===== config.mk =====
export PLATFORM = ihp-sg13g2
export DESIGN_NAME = alu_seq_ctrl
export DESIGN_NICKNAME = d
export VERILOG_FILES = /design/src/rtl/alu_seq_ctrl.sv
export SDC_FILE = /design/constraint.sdc
export NUM_CORES = 1
export LEC_CHECK = 0
export BUFFER_PORTS_ARGS = -buffer_cell sg13g2_buf_4
export CAP_MARGIN = 20
export CORE_MARGIN = 22
export CORE_UTILIZATION = 45
export DETAILED_ROUTE_END_ITERATION = 12
export PLACE_DENSITY = 0.64
export SYNTH_ARGS = -nofsm -noshare
export SYNTH_HDL_FRONTEND = slang
export SYNTH_SLANG_ARGS = --single-unit

===== constraint.sdc =====
create_clock -name clk -period 1.3 [get_ports clk]
set_input_delay 0.065 -clock clk [delete_from_list [all_inputs] [get_ports clk]]
set_output_delay 0.065 -clock clk [all_outputs]
set_load 0.01 [all_outputs]

===== src/rtl/alu_seq_ctrl.sv =====
// Purpose : fetch/execute control unit for the 4-bit ALU; owns R0..R3, C/Z flags and the PC.
// Latency : 3 cycles per instruction with zero-wait memory (FETCH, EXEC, WB) plus one DONE cycle.
// Backpr. : FETCH holds imem_req/imem_addr until imem_ack; wait states are unbounded.
//
// Ports:
//   clk, rst                 clock, synchronous active-high reset
//   start, prog_len          run request (IDLE only) and instruction count, latched on start
//   busy, done               run in progress / one-cycle end-of-run pulse
//   imem_req/addr/rdata/ack  instruction fetch handshake, addr = pc
//   alu_sel/a/b/cin, alu_f/cout  ALU operands out (EXEC only), result in
//   c_flag, z_flag           flags from the last write-back
//   dbg_we/addr/wdata/rdata  register-file debug access (writes honoured in IDLE)
module alu_seq_ctrl #(
    parameter int PC_W = 4
) (
    input  logic            clk,
    input  logic            rst,
    input  logic            start,
    input  logic [PC_W-1:0] prog_len,
    output logic            busy,
    output logic            done,
    output logic            imem_req,
    output logic [PC_W-1:0] imem_addr,
    input  logic [7:0]      imem_rdata,
    input  logic            imem_ack,
    output logic [2:0]      alu_sel,
    output logic [3:0]      alu_a,
    output logic [3:0]      alu_b,
    output logic            alu_cin,
    input  logic [3:0]      alu_f,
    input  logic            alu_cout,
    output logic            c_flag,
    output logic            z_flag,
    input  logic            dbg_we,
    input  logic [1:0]      dbg_addr,
    input  logic [3:0]      dbg_wdata,
    output logic [3:0]      dbg_rdata
);

    typedef enum logic [2:0] {
        S_IDLE,
        S_FETCH,
        S_EXEC,
        S_WB,
        S_DONE
    } state_t;

    state_t          state_q;
    logic [PC_W-1:0] pc_q;
    logic [PC_W-1:0] pc_d;
    logic [PC_W-1:0] len_q;
    logic [7:0]      instr_q;
    logic [3:0]      rf_q [4];
    logic [3:0]      res_q;
    logic            cy_q;
    logic            c_q;
    logic            z_q;
    logic            busy_q;
    logic            done_q;
    logic            req_q;

    // Next sequential PC; wraps modulo 2^PC_W and doubles as the end-of-run compare value.
    assign pc_d = pc_q + PC_W'(1);

    always_ff @(posedge clk) begin
        if (rst) begin
            state_q <= S_IDLE;
            pc_q    <= '0;
            len_q   <= '0;
            instr_q <= '0;
            res_q   <= '0;
            cy_q    <= 1'b0;
            c_q     <= 1'b0;
            z_q     <= 1'b0;
            busy_q  <= 1'b0;
            done_q  <= 1'b0;
            req_q   <= 1'b0;
            for (int i = 0; i < 4; i++) begin
                rf_q[i] <= '0;
            end
        end else begin
            // done is a single-cycle pulse: only the transition into DONE raises it.
            done_q <= 1'b0;
            case (state_q)
                S_IDLE: begin
                    if (dbg_we) begin
                        rf_q[dbg_addr] <= dbg_wdata;
                    end
                    if (start) begin
                        len_q  <= prog_len;
                        pc_q   <= '0;
                        busy_q <= 1'b1;
                        if (prog_len == '0) begin
                            state_q <= S_DONE;
                            done_q  <= 1'b1;
                        end else begin
                            state_q <= S_FETCH;
                            req_q   <= 1'b1;
                        end
                    end
                end
                S_FETCH: begin
                    if (imem_ack) begin
                        instr_q <= imem_rdata;
                        req_q   <= 1'b0;
                        state_q <= S_EXEC;
                    end
                end
                S_EXEC: begin
                    res_q   <= alu_f;
                    cy_q    <= alu_cout;
                    state_q <= S_WB;
                end
                S_WB: begin
                    rf_q[instr_q[3:2]] <= res_q;
                    c_q                <= cy_q;
                    z_q                <= (res_q == 4'd0);
                    pc_q               <= pc_d;
                    if (pc_d == len_q) begin
                        state_q <= S_DONE;
                        done_q  <= 1'b1;
                    end else begin
                        state_q <= S_FETCH;
                        req_q   <= 1'b1;
                    end
                end
                S_DONE: begin
                    busy_q  <= 1'b0;
                    state_q <= S_IDLE;
                end
                default: begin
                    state_q <= S_IDLE;
                    busy_q  <= 1'b0;
                    req_q   <= 1'b0;
                end
            endcase
        end
    end

    // ALU operands are a pure decode of registered state, so they are glitch-free
    // and read the register file as it stands during EXEC.
    logic exec_w;
    assign exec_w  = (state_q == S_EXEC);
    assign alu_sel = exec_w ? instr_q[7:5]       : 3'd0;
    assign alu_cin = exec_w ? instr_q[4]         : 1'b0;
    assign alu_a   = exec_w ? rf_q[instr_q[3:2]] : 4'd0;
    assign alu_b   = exec_w ? rf_q[instr_q[1:0]] : 4'd0;

    assign busy      = busy_q;
    assign done      = done_q;
    assign imem_req  = req_q;
    assign imem_addr = pc_q;
    assign c_flag    = c_q;
    assign z_flag    = z_q;
    assign dbg_rdata = rf_q[dbg_addr];

endmodule


Yosys cells after proc, flatten, opt, wreduce, memory -nomap -nowiden
Memories as Yosys holds them, arrays and structs flattened. A register that Yosys moved wholly into a read port is not among the register bits.
Cells that the tools add are included.
{ "op_classes": {"bitwise_logic": 2, "muxes": 41, "n_reduce_logical": 14, "n_eq_ne": 9, "n_addsub": 1} }
{ "ops": {"columns": ["op", "n"], "rows": [
  ["2-to-1 mux 1 bit", 20],
  ["2-to-1 mux 4 bit", 5],
  ["2-to-1 mux 3 bit", 5],
  ["2-to-1 mux 2 bit", 6],
  ["one-hot mux 3 bit (4 select lines)", 1],
  ["AND reduction 2 bit", 5],
  ["zero test 4 bit", 2],
  ["!= test 2 bit (second input constant)", 4],
  ["one-hot mux 4 bit (2 select lines)", 1],
  ["OR reduction 4 bit", 2],
  ["== test 3 x 2 -> 1 bit (second input constant)", 2],
  ["AND reduction 5 bit", 1],
  ["adder 4 x 1 -> 4 bit (second input constant)", 1],
  ["== test 4 bit", 1],
  ["one-hot mux 1 bit (2 select lines)", 2],
  ["one-hot mux 1 bit (4 select lines)", 1],
  ["== test 3 x 1 -> 1 bit (second input constant)", 1],
  ["== test 3 bit (second input constant)", 1],
  ["zero test 3 bit", 1],
  ["OR reduction 3 bit", 1],
  ["NOT 1 bit", 2],
  ["nonzero test 2 bit", 1],
  ["OR reduction 2 bit", 1]
]} }
{ "word_totals": {"in_bits": 28, "memories": 1, "register_bits": 29, "ram_bits": 16, "word_cells": 79} }
{ "mem_list": {"columns": ["memory", "words", "word_bits", "read_ports", "rd_ports_with_merged_regs", "write_ports", "line_no", "source"], "rows": [
  ["rf_q", 4, 4, 3, 2, 4, "53", "logic [3:0] rf_q [4];"]
]} }

Longest topological paths before layout
Gate-level depths: netlist of run 1.
{ "depth": {"word_depth": 7, "depth_mapped": 7, "depth_no_buf": 5} }

Least setup slack after synthesis of run 1
OpenSTA, ideal clock, no wires.
{ "synth_path": {"path_kind": "register -> register", "startpoint": "register state_q[1]", "endpoint": "memory rf_q[3][0]", "stages_incl_launch_ff": 7, "arrival_time_ns": 1.046, "period_less_slack_ns": 1.168, "setup_time_ns": 0.122, "slack_ns": 0.132, "t_required_ns": 1.178, "n_path_buf": 1, "path_cell_list": "dfrbpq_1 > buf_16 > nand2b_2 > nor4_2 > a22oi_1 > o21ai_1 > mux2_1"} }
{ "synth_lines": {"columns": ["item", "line_no", "source"], "rows": [
  ["start, declared", "48", "state_t state_q;"],
  ["start signal, assigned", "67", "state_q <= S_IDLE;"],
  ["start signal, assigned", "94", "state_q <= S_DONE;"],
  ["start signal, assigned", "97", "state_q <= S_FETCH;"],
  ["end, declared", "53", null]
]} }

Worst setup path in the final report of run 1
{ "layout_path": {"startpoint": "register pc_q[2] (netlist: imem_addr[2])", "endpoint": "register req_q (netlist: imem_req)"} }
{ "layout_between": {"elab_chain_len": 4} }
{ "layout_rtl": {"columns": ["item", "line_no", "source"], "rows": [
  ["start, declared", "49", "logic [PC_W-1:0] pc_q;"],
  ["start signal, assigned", "118", "pc_q <= pc_d;"],
  ["adder 4 x 1 -> 4 bit", "63", "assign pc_d = pc_q + PC_W'(1);"],
  ["== test 4 bit", "119", "if (pc_d == len_q) begin"],
  ["!= test 2 bit (no line)", null, null],
  ["AND reduction 5 bit (no line)", null, null],
  ["end signal, assigned", "77", "req_q <= 1'b0;"],
  ["end signal, assigned", "124", "req_q <= 1'b1;"],
  ["end signal, assigned", "134", "req_q <= 1'b0;"],
  ["end, declared", "60", "logic req_q;"]
]} }
Every way passes these cells.
A chain may end at the register's enable or synchronous reset.

==> results of run 1 <==
-- layout by cell type, fill, tap and decap left out, drive strengths merged, types with 2 or more instances in the layout --
cell type	n
a22oi	6
nand3	3
inv	12
nand2	27
nand2b	13
and2	20
nand3b	2
mux4	12
nor4	3
dfrbpq	49
nor2	12
nor3	2
a21o	5
buf	83
dlygate4sd3	10
mux2	25
o21ai	8
a21oi	22
xnor2	3
nor2b	26
tiehi	49
-- kinds of logic after synthesis --
group                  count (synthesis)  share of synthesized area
flip-flops                            49                     0.4830
XOR/XNOR                               4                    0.01168
other                                  1                   0.001460
AO/OA/AOI/OAI                         42                    0.08357
AND/OR/NAND/NOR                      112                     0.1986
buffers and inverters                 21                    0.03834
multiplexers                          37                     0.1833
-- state kept, by name, summed over array words and instances (netlist names), 3 cells and up, named ones only --
register	flops
rf_q	16
imem_addr	4
state_q	3
instr_q	8
len_q	4
res_q	4
-- critical path: cells and delay by family, from the launching register on --
family,cells,cell delay [ns]
compound gates,2,0.36
xor+xnor,1,0.14
flops,1,0.24
mux,2,0.35
-- where the power goes --
group	switching [W]	total [W]	internal (W)
clock network	0.000350	0.000622	0.000272
logic	0.000144	0.000357	0.000212
registers	0.0000364	0.00214	0.00211
-- per-layer routing --
| metal | vias up | global-route usage |
|---|---|---|
| Metal5 | - | 0 |
| Metal4 | 0 | 0 |
| Metal3 | 12 | 0.08794 |
| Metal2 | 924 | 0.1584 |
| Metal1 | 1182 | - |
-- metrics by stage --
step                      worst slack, ns  utilization  power, W  std cells  instance area (um2)
after global routing             0.007851       0.6007  0.003232        398                 6416
final                             0.09702       0.6007  0.003122        398                 6416
after floorplan                    0.1320            -  0.002392        314                 5318
after CTS                         0.02798       0.5985  0.003140        396                 6392
after detailed placement          0.06315       0.5669  0.002506        370                 6055
after global placement            0.06195       0.5669  0.002502        370                 6055
-- what timing repair did --
action / in CTS / in global routing
hold endpoints to repair: 11 / 0
hold buffers: 10 / 0
setup endpoints to repair: 9 / 13
setup buffers: 0 / 2
gates resized for setup: 2 / 3
-- how the worst min path moves through the flow --
stage | to | slack (ns) | cells past startpoint
after global placement | instr_q[5] | 0.24 | 3
after floorplan | cy_q | 0.17 | 2
after CTS | cy_q | 0.001 | 3
after detailed placement | instr_q[6] | 0.24 | 3
after global routing | cy_q | 0.006 | 3
final | cy_q | 0.008 | 3
-- area by class of cell --
| cell class | instances | share of cell area |
|---|---|---|
| multi-input combinational | 195 | 0.3705 |
| clock buffer | 9 | 0.02036 |
| tie | 49 | 0.05543 |
| inverter | 5 | 0.004242 |
| timing repair buffer | 84 | 0.1691 |
| clock inverter | 7 | 0.005939 |
| sequential | 49 | 0.3744 |
==> summary.md, run 1 <==
| Metric | Value |
|---|---|
| Die width | 149.1 um |
| Vias per std cell | 5.322 |
| Core Rows | 27 |
| Post-synthesis cell area | 4970 um2 |
| Crit path largest cell delay | 0.24 ns |
| Synth area leaders | dfrbpq_1 (48%), mux4_1 (9.2%), mux2_1 (9.1%) |
| H-tree depth | 3 |
| Gpl congestion | 0.5181 |
| Gr ovfl total | 0 |
| Share of cells above drive strength 1 | 0.1784 |
| Global-route wire length before repair | 14,530 um |
| WL Metal2 | 5201 um |
| CTS Sinks | 49 |
| R2R cell count | 5 |
| Setup-failing EPs final | 0 |
| Total leakage power | 299.2 nW |
| DR pass1 iterations | 4 |
| Reg2Reg Launch Point | imem_addr[2] |
| Die area | 22,230 um2 |
| Outcome | complete, no violations |
| Seq/Total Area, Yosys | 0.4830 |
| Period Utilization, post-route | 0.9254 |
| Reg-to-reg endpoint | imem_req |
| CP max-delay cell | dfrbpq_1 |
| Critical path endpoint | imem_req |
| Initial antenna violation count | 0 |
| Number of global-route vias before repair | 2,252 |
| Clk_skew | 0.007146 ns |
| Cell variety after synth | 32 |
| Worst path arrival time | 1.32 ns |
| Area Overhead vs Synth | 29.10% |
| WP data required | 1.42 ns |
| Crit path from | imem_addr[2] |
| Peak VDD IR | 4673 uV |
| Residual DRC | 0 |
| Commonest cells post-synth | dfrbpq_1 (49), nand2_1 (27), nor2b_1 (26) |
| Post-DP HPWL | 7312 um |
| Pins over their fanout limit | 0 |
| Wirelength per Cell | 23.08 um |
| YS warnings | 1 |
| Final #Nets | 421 |
| Final hold vios | 0 |
| Highest Clock Rate | 831.3 MHz |
| I/O pin cnt | 53 |
| CTS tree | done |
| Area share of the largest cell type after synthesis | 0.4830 |
| Min cycle time layout | 1.203 ns |
| Slew Limit Fails | 0 |
| WL final | 9185 um |
| Post-synthesis sequential element count | 49 |
| Crit path max fanout | 5 |
| Skew-Pair Late Insertion Delay | 0.24 ns |
| Most used cell, CP | mux2_1 |
| Hold Path Class | in -> reg |
| Hold path startpoint | alu_cout |
| Fill count | 592 |
| Avg Inst Size Synth | 18.68 um2 |
| RSZ-0062 raised after global routing | false |
| MaxCap Viol Count | 0 |
| Reg2reg setup slack | 0.1 ns |
| Top Metal Used | Metal4 |
| Metal4 wire length | 48 um |
| Dominant cell by count in the synthesized netlist | dfrbpq_1 |
| Multi-input logic area | 2377 um2 |
| Initial Util | 0.4653 |
| Wire length on Metal3 | 3935 um |
| Antenna-violating nets left | 0 |
| Syn Inst Count | 266 |
| Tapcell Cnt | 0 |
| Ordered list of cells on the worst path | xnor2_1, mux2_1, o21ai_1, a21oi_1, mux2_1 |
| PD cells | 486.7 nW/um2 |
| Crit Path Class | reg -> reg |
| Core outline area | 10,680 um2 |
| Hold Slack | 0.007868 ns |
| Main flop type after synthesis | dfrbpq_1 |
| Via Count | 2,118 |
| Slew margin rel. | 0.8717 |
| Cell taking the most area after synthesis | dfrbpq_1 |
| Die span in y | 149.1 um |
| Nature of the critical path endpoint | register |
| Clock Tree Root | buf_4 |
| Worst slew pin tran | 0.3217 ns |
| GRT Total Usage | 0.05940 |
| Final setup TNS | 0 ns |
| Clk pin slew, worst setup/hold paths | 0.05 ns |
| CTS buffer count | 9 |
| Startpoint class of the critical path | register |
| Initial DRC Count | 78 |
| Max Buffers Root-to-Sink | 2 |
| PortBufs | 52 |
| Storage cell area | 2402 um2 |
| Largest net degree at the start of global routing | 9 |
| Antenna Cells | 0 |
Note: power is estimated with default switching activity, not from simulation.
==> run 2, diff against run 1 <==
--- a/config.mk
+++ b/config.mk
@@ -7,8 +7,10 @@
 export LEC_CHECK = 0
 export BUFFER_PORTS_ARGS = -buffer_cell sg13g2_buf_4
 export CAP_MARGIN = 20
+export CORE_ASPECT_RATIO = 1.25
 export CORE_MARGIN = 22
 export CORE_UTILIZATION = 45
+export CTS_BUF_LIST = sg13g2_buf_2 sg13g2_buf_4 sg13g2_buf_8
 export DETAILED_ROUTE_END_ITERATION = 12
 export PLACE_DENSITY = 0.64
 export SYNTH_ARGS = -nofsm -noshare
==> summary.md, run 2 (synthesis results as in run 1) <==
| Metric | Value |
|---|---|
| Final setup TNS | 0 ns (unchanged) |
| I/O pin cnt | 53 (unchanged) |
| Top flop regs | rf_q: 16 flops, instr_q: 8 flops (unchanged) |
| Hold path startpoint | imem_rdata[1] (was alu_cout) |
| PortBufs | 52 (unchanged) |
| Core outline area | 10,610 um2 (was 10,680 um2) |
| WL Metal2 | 5261 um (was 5201 um) |
| Hold Path Class | in -> reg (unchanged) |
| Residual DRC | 0 (unchanged) |
| Most frequent cells in the layout | buf_4 (61), dfrbpq_1 (49), tiehi (49), nand2_1 (27), nor2b_1 (26) (was buf_4 (61), tiehi (49), dfrbpq_1 (48), nand2_1 (27), nor2b_1 (26)) |
| WP data required | 1.42 ns (about the same) |
| Storage cell area | 2400 um2 (was 2402 um2) |
| Die span in y | 161.5 um (was 149.1 um) |
| Initial Util | 0.4682 (was 0.4653) |
| Max Buffers Root-to-Sink | 2 (unchanged) |
| PD cells | 486.6 nW/um2 (was 486.7 nW/um2) |
| CTS Sinks | 49 (unchanged) |
| Initial DRC Count | 107 (was 78) |
| Most common cell after layout, fill and taps aside | buf_4 (unchanged) |
| Number of global-route vias before repair | 2,195 (was 2,252) |
| Startpoint class of the critical path | register (unchanged) |
| GRT Total Usage | 0.05716 (was 0.05940) |
| Comb power frac | 0.114 (about the same) |
| Final hold vios | 0 (unchanged) |
| WHS Path Cells | 3 (unchanged) |
| Largest Register | rf_q (unchanged) |
| Internal Pwr Total | 0.002593 W (was 0.002591 W) |
| Seq pwr share | 0.690 (was 0.687) |
| Area Overhead vs Synth | 28.40% (was 29.10%) |
| Post-DP HPWL | 7389 um (was 7312 um) |
| Metal4 wire length | 184 um (was 48 um) |
| Vias per std cell | 5.310 (was 5.322) |
| Largest net degree at the start of global routing | 9 (unchanged) |
| WL final | 8972 um (was 9185 um) |
| Dpl cells | 365 (was 370) |
| Reg-to-reg endpoint | rf_q[2][0] (was imem_req) |
| CTS tree | done (unchanged) |
| Skew-Pair Late Insertion Delay | 0.24 ns (about the same) |
| Clock Tree Root | buf_4 (unchanged) |
| Layout Cells excl Fill | 393 (was 398) |
| Clk_skew | 0.004568 ns (was 0.007146 ns) |
| Period Utilization, post-route | 0.9228 (was 0.9254) |
| Fill count | 569 (was 592) |
| Psw | 0.0005125 W (was 0.0005308 W) |
| Wirelength per Cell | 22.83 um (was 23.08 um) |
| Slew Limit Fails | 0 (unchanged) |
| H-tree depth | 3 (unchanged) |
| DR pass1 iterations | 4 (unchanged) |
| MaxCap Viol Count | 0 (unchanged) |
| Worst slew pin tran | 0.3203 ns (was 0.3217 ns) |
| Max reg flops | 16 (unchanged) |
| Antenna Cells | 0 (unchanged) |
| Die width | 138.0 um (was 149.1 um) |
| R2R cell count | 4 (was 5) |
| Global-route wire length before repair | 13,930 um (was 14,530 um) |
| Core Rows | 30 (was 27) |
| Worst path arrival time | 1.32 ns (about the same) |
| Tapcell Cnt | 0 (unchanged) |
| Final #Nets | 416 (was 421) |
| Peak VDD IR | 5143 uV (was 4673 uV) |
| Min cycle time layout | 1.200 ns (was 1.203 ns) |
| Reg2reg setup slack | 0.10 ns (was 0.1 ns) |
| Wire length on Metal3 | 3526 um (was 3935 um) |
| Outcome | complete, no violations (unchanged) |
| Initial antenna violation count | 0 (unchanged) |
| Net Sw Frac | 0.1650 (was 0.1700) |
| CTS buffer count | 9 (unchanged) |
| Nature of the critical path endpoint | register (unchanged) |
| Total leakage power | 300.7 nW (was 299.2 nW) |
| Share of cells above drive strength 1 | 0.1756 (was 0.1784) |
| Highest Clock Rate | 833.6 MHz (was 831.3 MHz) |
| Clk pin slew, worst setup/hold paths | 0.05 ns (about the same) |
| Antenna-violating nets left | 0 (unchanged) |
| Via Count | 2,087 (was 2,118) |
| Clock power share | 0.196 (was 0.199) |
| Setup-failing EPs final | 0 (unchanged) |
| Die area | 22,290 um2 (was 22,230 um2) |
| Slew margin rel. | 0.8723 (was 0.8717) |
| Gpl congestion | 0.5101 (was 0.5181) |
| Reg2Reg Launch Point | state_q[2] (was imem_addr[2]) |
| Crit Path Class | reg -> reg (unchanged) |
| Top Metal Used | Metal4 (unchanged) |
| Pins over their fanout limit | 0 (unchanged) |
| Crit path max fanout | 8 (was 5) |
| Multi-input logic area | 2375 um2 (was 2377 um2) |
| RSZ-0062 raised after global routing | false (unchanged) |
| Gr ovfl total | 0 (unchanged) |
## run 2: what timing repair did
item | in CTS | in global routing
endpoints found under the hold margin | 9 | 0
hold buffers | 9 | 0
pin swaps | 0 | 1
gates resized for setup | 1 | 2
endpoints found under the setup margin | 12 | 20
setup buffers | 0 | 3
## run 2: final cells by class
class                      count  share of cell area
inverter                       5            0.004265
clock buffer                   9             0.02047
tie                           49             0.05573
clock inverter                 7            0.005971
sequential                    49              0.3762
multi-input combinational    195              0.3722
timing repair buffer          79              0.1652
## run 2: critical path: stages, from the launching register on
cell and delay (ns):
dfrbpq_1 0.26, nand3b_1 0.21, nor3_1 0.17, a22oi_1 0.25
mux2_1 0.19
## run 2: layer usage
metal,track usage,vias to the layer above
Metal1,-,1168
Metal2,0.1598,886
Metal3,0.07951,33
Metal4,0,0
Metal5,0,-
## run 2: per-stage QoR
step	total power, W	worst slack, ns	instance area [um2]	hold slack [ns]	util
final	0.003105	0.1003	6381	0.02130	0.6012
after global routing	0.003215	0.004820	6381	0.01148	0.6012
after CTS	0.003116	0.04298	6338	0.009823	0.5971
after detailed placement	0.002499	0.08276	6018	0.2400	0.5670
after global placement	0.002497	0.08471	6018	0.2373	0.5670
after floorplan	0.002392	0.1320	5318	0.1708	-
## run 2: worst max path at each step
| stage | start | endpoint | slack (ns) |
|---|---|---|---|
| 6_report | state_q[2] | rf_q[2][0] | 0.10 |
| 5_1_grt | state_q[1] | rf_q[0][1] | 0.005 |
| 4_1_cts | state_q[2] | alu_a[0] | 0.04 |
| 3_5_place_dp | state_q[2] | rf_q[3][0] | 0.08 |
| 3_3_place_gp | state_q[2] | rf_q[3][3] | 0.08 |
| 2_1_floorplan | state_q[1] | rf_q[3][0] | 0.13 |
## run 2: power by group through the flow
stage                     clock network [W]  logic [W]  registers, W
after CTS                          0.000628   0.000345       0.00214
after global routing               0.000685   0.000386       0.00214
after floorplan                           0   0.000233       0.00216
final                              0.000608   0.000355       0.00214
after global placement                    0   0.000326       0.00217
after detailed placement                  0   0.000326       0.00217
==> run 3, diff against run 2 <==
--- a/config.mk
+++ b/config.mk
@@ -13,6 +13,7 @@
 export CTS_BUF_LIST = sg13g2_buf_2 sg13g2_buf_4 sg13g2_buf_8
 export DETAILED_ROUTE_END_ITERATION = 12
 export PLACE_DENSITY = 0.64
+export REMOVE_ABC_BUFFERS = 1
 export SYNTH_ARGS = -nofsm -noshare
 export SYNTH_HDL_FRONTEND = slang
 export SYNTH_SLANG_ARGS = --single-unit
==> summary.md, run 3 (synthesis results as in run 1) <==
| Metric | Value |
|---|---|
| Outcome | complete, no violations (unchanged) |
| Clock Tree Root | buf_4 (unchanged) |
| Die width | 138.0 um (unchanged) |
| Worst slack, placed | 0.1059 ns (was 0.08276 ns) |
| Final core occ | 0.5988 (was 0.6012) |
| WP data required | 1.41 ns (was 1.42 ns) |
| DR pass1 iterations | 4 (unchanged) |
| PD cells | 488.2 nW/um2 (was 486.6 nW/um2) |
| Tapcell Cnt | 0 (unchanged) |
| Initial antenna violation count | 0 (unchanged) |
| Most common cell after layout, fill and taps aside | buf_4 (unchanged) |
| Wire length on Metal3 | 3544 um (was 3526 um) |
| Setup-failing EPs final | 0 (unchanged) |
| Core Rows | 30 (unchanged) |
| Total power | 0.003103 W (was 0.003105 W) |
| Nature of the critical path endpoint | register (unchanged) |
| Number of global-route vias before repair | 2,180 (was 2,195) |
| H-tree depth | 3 (unchanged) |
| Gr ovfl total | 0 (unchanged) |
| Startpoint class of the critical path | register (unchanged) |
| Min cycle time layout | 1.190 ns (was 1.200 ns) |
| WL final | 9259 um (was 8972 um) |
| Antenna Cells | 0 (unchanged) |
| Initial Util | 0.4682 (unchanged) |
| Residual DRC | 0 (unchanged) |
| WL Metal2 | 5589 um (was 5261 um) |
| Peak VDD IR | 4523 uV (was 5143 uV) |
| CTS Sinks | 49 (unchanged) |
| Final worst slack | 0.1100 ns (was 0.1003 ns) |
| Slew Limit Fails | 0 (unchanged) |
| Global-route wire length before repair | 14,520 um (was 13,930 um) |
| Largest net degree at the start of global routing | 9 (unchanged) |
| Period Utilization, post-route | 0.9154 (was 0.9228) |
| CTS buffer count | 9 (unchanged) |
| RSZ-0062 raised after global routing | false (unchanged) |
| MaxCap Viol Count | 0 (unchanged) |
| Final setup TNS | 0 ns (unchanged) |
| WHS Path Cells | 3 (unchanged) |
| Via Count | 2,054 (was 2,087) |
| GRT Total Usage | 0.05937 (was 0.05716) |
| Final hold vios | 0 (unchanged) |
| Crit Path Class | reg -> reg (unchanged) |
| Core outline area | 10,610 um2 (unchanged) |
| Skew-Pair Late Insertion Delay | 0.23 ns (was 0.24 ns) |
| Share of cells above drive strength 1 | 0.1709 (was 0.1756) |
| CTS tree | done (unchanged) |
| Worst path arrival time | 1.30 ns (was 1.32 ns) |
| Vias per std cell | 5.240 (was 5.310) |
| Die area | 22,290 um2 (unchanged) |
| Max reg flops | 16 (unchanged) |
| Largest Register | rf_q (unchanged) |
| PortBufs | 52 (unchanged) |
| Post-DP HPWL | 7421 um (was 7389 um) |
| Hold Path Class | in -> reg (unchanged) |
| Clk_skew | 0.005533 ns (was 0.004568 ns) |
| Initial DRC Count | 69 (was 107) |
| Pins over their fanout limit | 0 (unchanged) |
| Total leakage power | 299.9 nW (was 300.7 nW) |
| Gpl congestion | 0.5076 (was 0.5101) |
| R2R cell count | 5 (was 4) |
| Reg2reg setup slack | 0.11 ns (was 0.10 ns) |
| Antenna-violating nets left | 0 (unchanged) |
| Highest Clock Rate | 840.3 MHz (was 833.6 MHz) |
| Crit path max fanout | 6 (was 8) |
| Die span in y | 161.5 um (unchanged) |
| Wirelength per Cell | 23.62 um (was 22.83 um) |
| Max Buffers Root-to-Sink | 2 (unchanged) |
| I/O pin cnt | 53 (unchanged) |
| Metal4 wire length | 125 um (was 184 um) |
| Area Overhead vs Synth | 27.89% (was 28.40%) |
| Clk pin slew, worst setup/hold paths | 0.05 ns (about the same) |
| Worst slew pin tran | 0.3210 ns (was 0.3203 ns) |
| Most frequent cells in the layout | buf_4 (61), dfrbpq_1 (49), tiehi (49), nand2_1 (27), nor2b_1 (26) (unchanged) |
| Slew margin rel. | 0.8720 (was 0.8723) |
| Top flop regs | rf_q: 16 flops, instr_q: 8 flops (unchanged) |
| Final #Nets | 415 (was 416) |
| Hold Slack | 0.02333 ns (was 0.02130 ns) |
[run 3: critical path, stage by stage (launching register included)]
cell and delay [ns]:
dfrbpq_1 0.22, nand2b_2 0.13, nor4_2 0.20, and2_1 0.16
a22oi_1 0.19, mux2_1 0.18
[run 3: cell type report]
| class | instances | area, um2 |
|---|---|---|
| multi-input cells | 195 | 2377 |
| fillers | 584 | 4258 |
| inverters | 5 | 27.22 |
| tie cells | 49 | 355.6 |
| repair buffers | 78 | 1027 |
| flip-flops and latches | 49 | 2400 |
| clock buffers | 9 | 130.6 |
| clock inverters | 7 | 38.10 |
[run 3: through the flow]
stage	cell area (um2)	cells
finish	6356	392
global route	6356	392
CTS	6340	391
detailed placement	6020	365
global placement	6020	365
floorplan	5155	298
[run 3: worst paths after layout]
| check | start | end |
|---|---|---|
| setup / recovery | state_q[1] | rf_q[0][3] |
| hold / removal | imem_rdata[0] | instr_q[0] |
| setup reg to reg | state_q[1] | rf_q[0][3] |
| hold reg to reg | busy | busy |
[run 3: timing repair]
| item | CTS | global route |
|---|---|---|
| hold buffers | 8 | 1 |
| gates resized for setup | 2 | 0 |
| setup buffers | 2 | 0 |
| endpoints found under the hold margin | 9 | 1 |
| setup endpoints to repair | 11 | 0 |
[run 3: per-layer routing]
layer,up-vias,share of wire,GRT usage
Metal3,22,0.38,0.07967
Metal5,-,0,0
Metal2,864,0.60,0.1700
Metal1,1168,-,-
Metal4,0,0.014,0
[run 3: report_power, final]
part	internal [W]	switching, W
Combinational	0.000205	0.000141
Clock	0.000271	0.000340
Sequential	0.00211	0.0000365
Total	0.00258	0.000518
